File: src/rtl/float_div_seq.sv
// Multi-cycle restoring floating-point divider: one quotient bit per clock,
// round-to-nearest-even, with divide-by-zero, overflow and underflow flags.
module float_div_seq #(
  parameter int NM = 23,
  parameter int NE = 8
) (
  input  logic           clk,
  input  logic           reset,
  input  logic           start,
  input  logic [NE+NM:0] a,
  input  logic [NE+NM:0] b,
  output logic           busy,
  output logic           done,
  output logic [NE+NM:0] result,
  output logic           dz,
  output logic           ovf,
  output logic           unf
);

  localparam int CW = $clog2(NM + 4);
  localparam logic [NE+1:0]        BIAS = (NE+2)'((1 << (NE - 1)) - 1);
  localparam logic signed [NE+1:0] EMAX = (NE+2)'((1 << NE) - 1);
  localparam logic [CW-1:0]        LAST = CW'(NM + 2);

  typedef enum logic [1:0] {IDLE, CALC, ROUND} state_t;

  state_t state, state_next;

  logic [NM+1:0]        r;
  logic [NM:0]          d;
  logic [NM+2:0]        q;
  logic [CW-1:0]        cnt;
  logic signed [NE+1:0] x;
  logic                 sign;
  logic                 a_zero;
  logic                 b_zero;

  logic                 ge;
  logic [NM+1:0]        r_sub;

  logic [NM-1:0]        mant;
  logic                 g;
  logic                 st;
  logic signed [NE+1:0] xa;
  logic signed [NE+1:0] xr;
  logic [NM:0]          mant_inc;
  logic [NE+NM:0]       res_c;
  logic                 dz_c;
  logic                 ovf_c;
  logic                 unf_c;

  always_ff @(posedge clk) begin
    if (reset) state <= IDLE;
    else       state <= state_next;
  end

  always_comb begin
    state_next = state;
    case (state)
      IDLE:    if (start) state_next = CALC;
      CALC:    if (cnt == LAST) state_next = ROUND;
      ROUND:   state_next = IDLE;
      default: state_next = IDLE;
    endcase
  end

  assign busy = (state != IDLE);

  // Restoring step; r < 2d keeps r_sub below d, so the left shift never drops a bit.
  assign ge    = (r >= {1'b0, d});
  assign r_sub = ge ? (r - {1'b0, d}) : r;

  always_ff @(posedge clk) begin
    if (reset) begin
      r      <= '0;
      d      <= '0;
      q      <= '0;
      cnt    <= '0;
      x      <= '0;
      sign   <= 1'b0;
      a_zero <= 1'b0;
      b_zero <= 1'b0;
    end else begin
      case (state)
        IDLE: if (start) begin
          r      <= {1'b0, 1'b1, a[NM-1:0]};
          d      <= {1'b1, b[NM-1:0]};
          q      <= '0;
          cnt    <= '0;
          x      <= $signed({2'b00, a[NE+NM-1:NM]} - {2'b00, b[NE+NM-1:NM]} + BIAS);
          sign   <= a[NE+NM] ^ b[NE+NM];
          a_zero <= (a[NE+NM-1:NM] == '0);
          b_zero <= (b[NE+NM-1:NM] == '0);
        end
        CALC: begin
          r   <= {r_sub[NM:0], 1'b0};
          q   <= {q[NM+1:0], ge};
          cnt <= cnt + CW'(1);
        end
        default: ;
      endcase
    end
  end

  // Normalise, round to nearest even, then apply range limits and special operands.
  always_comb begin
    res_c = '0;
    dz_c  = 1'b0;
    ovf_c = 1'b0;
    unf_c = 1'b0;
    if (q[NM+2]) begin
      mant = q[NM+1:2];
      g    = q[1];
      st   = q[0] | (r != '0);
      xa   = x;
    end else begin
      mant = q[NM:1];
      g    = q[0];
      st   = (r != '0);
      xa   = x - (NE+2)'(1);
    end
    mant_inc = {1'b0, mant} + {{NM{1'b0}}, g & (st | mant[0])};
    xr       = mant_inc[NM] ? (xa + (NE+2)'(1)) : xa;
    if (b_zero) begin
      res_c = {sign, {NE{1'b1}}, {NM{1'b0}}};
      dz_c  = 1'b1;
    end else if (a_zero) begin
      res_c = {sign, {(NE+NM){1'b0}}};
    end else if (xr >= EMAX) begin
      res_c = {sign, {(NE-1){1'b1}}, 1'b0, {NM{1'b1}}};
      ovf_c = 1'b1;
    end else if (xr[NE+1] || (xr == '0)) begin
      res_c = {sign, {(NE+NM){1'b0}}};
      unf_c = 1'b1;
    end else begin
      res_c = {sign, xr[NE-1:0], mant_inc[NM-1:0]};
    end
  end

  always_ff @(posedge clk) begin
    if (reset) begin
      done   <= 1'b0;
      result <= '0;
      dz     <= 1'b0;
      ovf    <= 1'b0;
      unf    <= 1'b0;
    end else begin
      done <= (state == ROUND);
      if (state == ROUND) begin
        result <= res_c;
        dz     <= dz_c;
        ovf    <= ovf_c;
        unf    <= unf_c;
      end
    end
  end

endmodule
File: config.mk
export PLATFORM = asap7
export DESIGN_NAME = float_div_seq
export DESIGN_NICKNAME = d
export VERILOG_FILES = /design/src/rtl/float_div_seq.sv
export SDC_FILE = /design/constraint.sdc
export NUM_CORES = 1
export LEC_CHECK = 0
export BUFFER_PORTS_ARGS = -buffer_cell BUFx2_ASAP7_75t_R
export CORE_ASPECT_RATIO = 0.8
export CORE_MARGIN = 1.5
export CORE_UTILIZATION = 25
export CORNER = TC
export DETAILED_ROUTE_END_ITERATION = 6
export SYNTH_ARGS = -nofsm -noshare
export SYNTH_HDL_FRONTEND = slang
export SYNTH_SLANG_ARGS = --single-unit
File: constraint.sdc
# times in ps, capacitances in fF
create_clock -name clk -period 1513 [get_ports clk]
set_input_delay 151.3 -clock clk [delete_from_list [all_inputs] [get_ports clk]]
set_output_delay 151.3 -clock clk [all_outputs]
set_load 5 [all_outputs]
==> results of run 1 <==
==> registers in the layout (all words and copies together) (netlist names) <==
signal	count
a_zero	1
b_zero	1
cnt	5
d	24
done	1
dz	1
ovf	1
q	26
r	25
result	32
sign	1
state	2
unf	1
x	10
==> per-layer routing <==
metal | vias to the layer above | global-route usage | share of wire
M1 | 3919 | - | -
M2 | 5697 | 0.139 | 0.42
M3 | 602 | 0.105 | 0.45
M4 | 110 | 0.0204 | 0.095
M5 | 2 | 0.0212 | 0.041
M6 | 0 | 0 | 0
M7 | - | 0 | 0
==> cell usage after synthesis (all sizes together) <==
cell type,n
AOI221,8
OAI21,10
NAND2,57
AND5,5
AND4,17
AO31,3
MAJ,20
AND3,33
OR5,7
OAI22,23
OA21,35
OA211,55
OA33,1
INV,134
AO33,1
AOI211,11
AO22,9
AO211,4
OR3,50
XNOR2,84
AO221,39
BUF,74
AOI22,3
AND2,56
NOR3,5
OR4,13
OR2,26
AOI21,30
FA,2
NAND3,2
DFFHQN,131
OA31,2
XOR2,12
AO32,14
NOR2,28
AO21,77
==> critical path, cell delays in order (launching register included) <==
cell	delay [ps]
DFFHQNx1	54
INVx1	80
AND2x2	58
OR5x1	53
OR5x1	63
OR5x1	52
OA21x2	21
AO22x1	25
OA211x2	38
OR3x2	46
NOR2x2	35
AO221x2	41
==> final timing paths <==
| check | start | end | slack, ps |
|---|---|---|---|
| worst min register to register | q[22]$_SDFFE_PP0P_ | q[23]$_SDFFE_PP0P_ | 57 |
| worst max-delay path | q[25]$_SDFFE_PP0P_ | result[17]$_SDFFE_PP0P_ | 911 |
| worst min-delay path | q[22]$_SDFFE_PP0P_ | q[23]$_SDFFE_PP0P_ | 57 |
| worst max register to register | q[25]$_SDFFE_PP0P_ | result[17]$_SDFFE_PP0P_ | 911 |
==> logic make-up after synthesis <==
family | synth area share
adders and majority gates | 0.0223
and+or+nand+nor | 0.205
AOI/OAI and AO/OA | 0.293
DFF | 0.281
buffers and inverters | 0.0850
xor gates and xnor gates | 0.113
==> where the power goes <==
part	internal [mW]	total, mW	switching [mW]
combinational	0.0642	0.118	0.0540
sequential	0.111	0.120	0.00935
clock	0.118	0.169	0.0518
total	0.293	0.408	0.115
==> metrics by stage <==
stage | total power, mW | cells | setup WS [ps]
after CTS | 0.410 | 1340 | 916
after global routing | 0.419 | 1340 | 890
after floorplan | 0.228 | 1081 | 1011
after detailed placement | 0.240 | 1308 | 912
after global placement | 0.240 | 1308 | 914
final | 0.408 | 1340 | 911
==> layout make-up <==
cell class / count / share of cell area
inverter: 134 / 0.0384
sequential: 131 / 0.251
timing repair buffer: 110 / 0.0533
clock buffer: 27 / 0.0538
multi-input combinational: 742 / 0.565
clock inverter: 5 / 0.00287
tap: 191 / 0.0365
==> layout by cell type (no fill, tap or decap), drive strengths merged, types with 4 or more instances in the layout <==
cell	netlist	routed
AND2	56	56
AND3	33	33
AND4	17	17
AND5	5	5
AO21	77	77
AO211	4	4
AO22	9	9
AO221	39	39
AO32	14	14
AOI21	30	30
AOI211	11	11
AOI221	8	8
BUF	74	137
DFFHQN	131	131
INV	134	139
MAJ	20	20
NAND2	57	57
NOR2	28	28
NOR3	5	5
OA21	35	35
OA211	55	55
OAI21	10	10
OAI22	23	23
OR2	26	26
OR3	50	50
OR4	13	13
OR5	7	7
XNOR2	84	84
XOR2	12	12
==> impl_metrics.py, run 1 <==
metrics = {
    "status": {
        "status": "finished, final reports clean",
    },
    "hold_path": {
        "min_path_cells": 1,
        "hold_path_class": "reg2reg",
    },
    "floorplanning": {
        "core_area_sq_um": 534,
        "chipHeight_um": 23.8,
        "dieArea_sq_um": 693,
        "die_w_um": 29.1,
        "io-pin-count": 104,
        "rows": 76,
        "start_util": 0.254,
    },
    "place": {
        "io_buffers": 103,
        "dp_hpwl_um": 2460,
        "place_area_sq_um": 144,
        "gp_congestion": 0.574,
    },
    "synthesis": {
        "synth_top_area_share": 0.281,
        "yosysWarnings": 1,
        "yosys_register_bits": 131,
        "syn_avg_cell_area_sq_um": 0.126,
        "synth_seq_area_share": 0.281,
        "synth_nets": 1150,
        "netlist_area_sq_um": 136,
        "syn_inst": 1081,
        "synth_area_leader_cell": "DFFHQNx1",
        "synth_area_leaders": "DFFHQNx1 (28%), XNOR2x2 (9.8%), AO21x1 (4.9%), OA211x2 (4.7%), INVx1 (4.3%)",
        "yosysUniqueCellTypes": 44,
    },
    "cells_and_area": {
        "fin_nets": 1205,
        "final_cell_area_sq_um": 152,
        "seqCellArea_sq_um": 38.2,
        "final_util": 0.285,
        "syn2layout_area_growth_pct": 12.3,
        "drive_above_1_share": 0.396,
        "fill_cells": 2353,
        "multi_input_area_sq_um": 86.1,
        "antenna_cells": 0,
    },
    "drt": {
        "wl_per_cell_um": 2.49,
        "drt.antenna.violating_nets": 0,
        "totalWireLength_um": 3330,
        "route.m3.wl_um": 1490,
        "drc": 0,
        "wl_m4_um": 316,
        "vias": 10330,
        "dr.first_iter.drc_count": 259,
        "m2Wirelength_um": 1390,
        "viasPerCell": 7.71,
        "first_pass_iters": 4,
    },
    "grt": {
        "grt_usage": 0.0582,
        "grt_overflow": 0,
        "grt_pass1_vias": 9201,
        "grt_max_degree": 56,
        "grt_pass1_wl_um": 5030,
    },
    "setup_path": {
        "crit_path_end_kind": "register",
        "cp.arrival_ps": 665,
        "critPathLaunchType": "register",
        "critPathRequiredTime_ps": 1577,
        "path_class": "reg2reg",
        "critical_path.max_fanout": 30,
        "rr_worst_depth": 11,
    },
    "timing": {
        "setup_viol_count_final": 0,
        "fin_hold_ws_ps": 57.1,
        "drv_slew": 0,
        "finalHoldViolations": 0,
        "worst_pin_slew_ps": 242,
        "finalCritPeriodShare": 0.398,
        "rsz0062_at_grt": "no",
        "fmax_ghz": 1.66,
        "setup_tns_ps": 0,
        "slew_headroom": 0.242,
        "fin_crit_ps": 602,
        "skew_ps": 8.33,
    },
    "clocking": {
        "cts_setup_buffers": 0,
        "clk_latency_ps": 82,
        "cts_tree": "done",
        "cts_resized": 0,
        "htreeDepth": 4,
        "cts_hold_buf": 0,
        "cts.root.buffer_cell": "BUFx8",
        "clkTransAtPathRegs_ps": 13,
        "cts_buffers": 17,
        "clockBufferDepth": 2,
        "cts.sinks": 131,
    },
    "power_and_ir_drop": {
        "p_per_area_nw_per_um2": 2680,
        "vdd_ir_drop_max_mv": 1.37,
        "p_leak_nw": 132,
    },
    "run": {
        "max_cap_viol_count": 0,
    },
}
No activity file was read; power rests on OpenSTA's default activity.
==> run 2, diff against run 1 <==
- clock period: 1513 -> 525 ps (I/O delays scaled with it)
==> run 2 against run 1 <==
  * Maximum frequency is 17% higher
  * Setup slack worse by 900 ps
  * Sequential share of layout area is 0.65 points lower
  * Sequential power grew to 2.9 times the previous value
  * Final area is 2.7% higher
  * Combinational power grew to 3.0 times the previous value
  * Utilization is 0.76 points higher
  * Clock power grew to 2.7 times the previous value
  * First-iteration DRC count is 7.3% higher
  * Worst hold slack worse by 52 ps
  * Via count is 0.76% higher
  * Sequential cell count stayed put
  * Critical path type unchanged
==> impl_metrics.py, run 2 (synthesized netlist as in run 1, its figures left out) <==
metrics = {
    "place": {
        "dp_hpwl_um": 2590,
        "gp_congestion": 0.567,
        "place_inst": 1354,
        "io_buffers": 103,
        "place_area_sq_um": 148,
    },
    "setup_path": {
        "cp.arrival_ps": 577,
        "worst_path_max_delay_cell": "DFFHQNx1",
        "critPathRequiredTime_ps": 589,
        "crit_buf_inv": 3,
        "path_class": "reg2reg",
        "critPathLaunchType": "register",
        "critPathTopFamily": "simple AND/OR/NAND/NOR gates",
        "critical_path.cell_chain": "BUFx10 > AND5x2 > XNOR2x1 > INVx1 > OR5x1 > BUFx3 > OA31x2 > AO21x1 > AO22x1 > OA211x2 > OR3x2 > NOR2x2 > AO221x2",
        "rrSetupSlack_ps": 12,
        "slowest_delay_ps": 61,
        "crit_path_end_kind": "register",
        "critical_path.max_fanout": 29,
    },
    "cells_and_area": {
        "fin_nets": 1255,
        "finalNonFillerCells": 1390,
        "largest_register_ffs": 32,
        "fill_cells": 2378,
        "final_cell_area_sq_um": 157,
        "drive_above_1_share": 0.422,
        "top_regs": "result x32, q x26, r x25",
        "regMostFlops": "result",
        "mostFrequentLayoutCells": "INVx1 (134), DFFHQNx1 (131), BUFx2 (105)",
        "mostFrequentLayoutCell": "INVx1",
        "syn2layout_area_growth_pct": 15.3,
        "antenna_cells": 0,
    },
    "floorplanning": {
        "core_area_sq_um": 534,
        "dieArea_sq_um": 693,
        "rows": 76,
        "die_w_um": 29.1,
        "chipHeight_um": 23.8,
        "io-pin-count": 104,
        "start_util": 0.254,
    },
    "timing": {
        "fin_crit_ps": 513,
        "rsz0062_at_grt": "no",
        "drv_slew": 0,
        "slew_headroom": 0.511,
        "setup_viol_count_final": 0,
        "fmax_ghz": 1.95,
        "skew_ps": 6.89,
        "fin_hold_ws_ps": 4.80,
        "finalCritPeriodShare": 0.978,
        "finalHoldViolations": 0,
        "worst_pin_slew_ps": 156,
        "setup_tns_ps": 0,
    },
    "clocking": {
        "cts_buffers": 17,
        "cts_tree": "done",
        "clockBufferDepth": 2,
        "cts.root.buffer_cell": "BUFx8",
        "cts_hold_buf": 0,
        "htreeDepth": 4,
        "clkTransAtPathRegs_ps": 13,
        "cts.sinks": 131,
        "clk_latency_ps": 80,
    },
    "power_and_ir_drop": {
        "p_total_mw": 1.15,
        "vdd_ir_drop_max_mv": 3.30,
        "p_per_area_nw_per_um2": 7350,
        "p_leak_nw": 141,
    },
    "drt": {
        "dr.first_iter.drc_count": 278,
        "wl_per_cell_um": 2.43,
        "drt.antenna.violating_nets": 0,
        "first_pass_iters": 4,
        "vias": 10408,
        "viasPerCell": 7.49,
        "drc": 0,
        "totalWireLength_um": 3380,
    },
    "grt": {
        "grt_pass1_vias": 9377,
        "grt_pass1_wl_um": 5070,
        "grt_usage": 0.0580,
        "grt_max_degree": 56,
        "grt_overflow": 0,
    },
    "hold_path": {
        "hold_path_class": "in2reg",
    },
    "status": {
        "status": "finished, final reports clean",
    },
    "run": {
        "max_cap_viol_count": 0,
    },
}
-- run 2: through the flow --
stage                util  setup WS [ps]
finish              0.293           11.6
detailed placement  0.277           8.18
global route        0.293          0.315
global placement    0.277           13.8
CTS                 0.292           9.41
floorplan               -           22.6
-- run 2: final cells by class --
class / instances / area, sq um / share of cell area
sequential: 131 / 38.2 / 0.244
clock inverter: 7 / 0.627 / 0.00400
clock buffer: 25 / 7.29 / 0.0466
timing repair buffer: 159 / 12.8 / 0.0815
multi-input combinational: 743 / 86.2 / 0.551
inverter: 134 / 5.86 / 0.0374
tap: 191 / 5.57 / 0.0356
-- run 2: report_power, final --
group          switching [mW]  internal (mW)  leakage (nW)  total, mW
logic                   0.160          0.196          99.4      0.356
registers              0.0257          0.319          29.1      0.345
clock network           0.148          0.301          12.2      0.449
total                   0.334          0.817           141       1.15
-- run 2: path summary, 6_finish.rpt --
check	start	to	cells past startpoint
worst max register to register	q[25]$_SDFFE_PP0P_	result[20]$_SDFFE_PP0P_	13
worst max-delay path	q[25]$_SDFFE_PP0P_	result[20]$_SDFFE_PP0P_	13
worst min-delay path	b[4]	d[4]$_SDFFE_PP0P_	2
worst min register to register	q[22]$_SDFFE_PP0P_	q[23]$_SDFFE_PP0P_	1
-- run 2: worst register-to-register path, stage delays in order (launching register included) --
cell and delay [ps]:
DFFHQNx1 61, BUFx10 36, AND5x2 49, XNOR2x1 29, INVx1 17, OR5x1 57, BUFx3 27, OA31x2 23
AO21x1 21, AO22x1 25, OA211x2 37, OR3x2 49, NOR2x2 29, AO221x2 37
-- run 2: metal layers --
metal | up-vias | global-route usage | wire, um
M7 | - | 0 | 0
M6 | 0 | 0 | 0
M5 | 0 | 0.0181 | 124
M4 | 90 | 0.0178 | 303
M3 | 568 | 0.107 | 1510
M2 | 5729 | 0.141 | 1440
M1 | 4021 | - | -
-- run 2: repair_timing --
action / CTS / global route
setup buffers: 0 / 3
endpoints found under the hold margin: 0 / 0
endpoints found under the setup margin: 0 / 18
gates resized for setup: 0 / 3
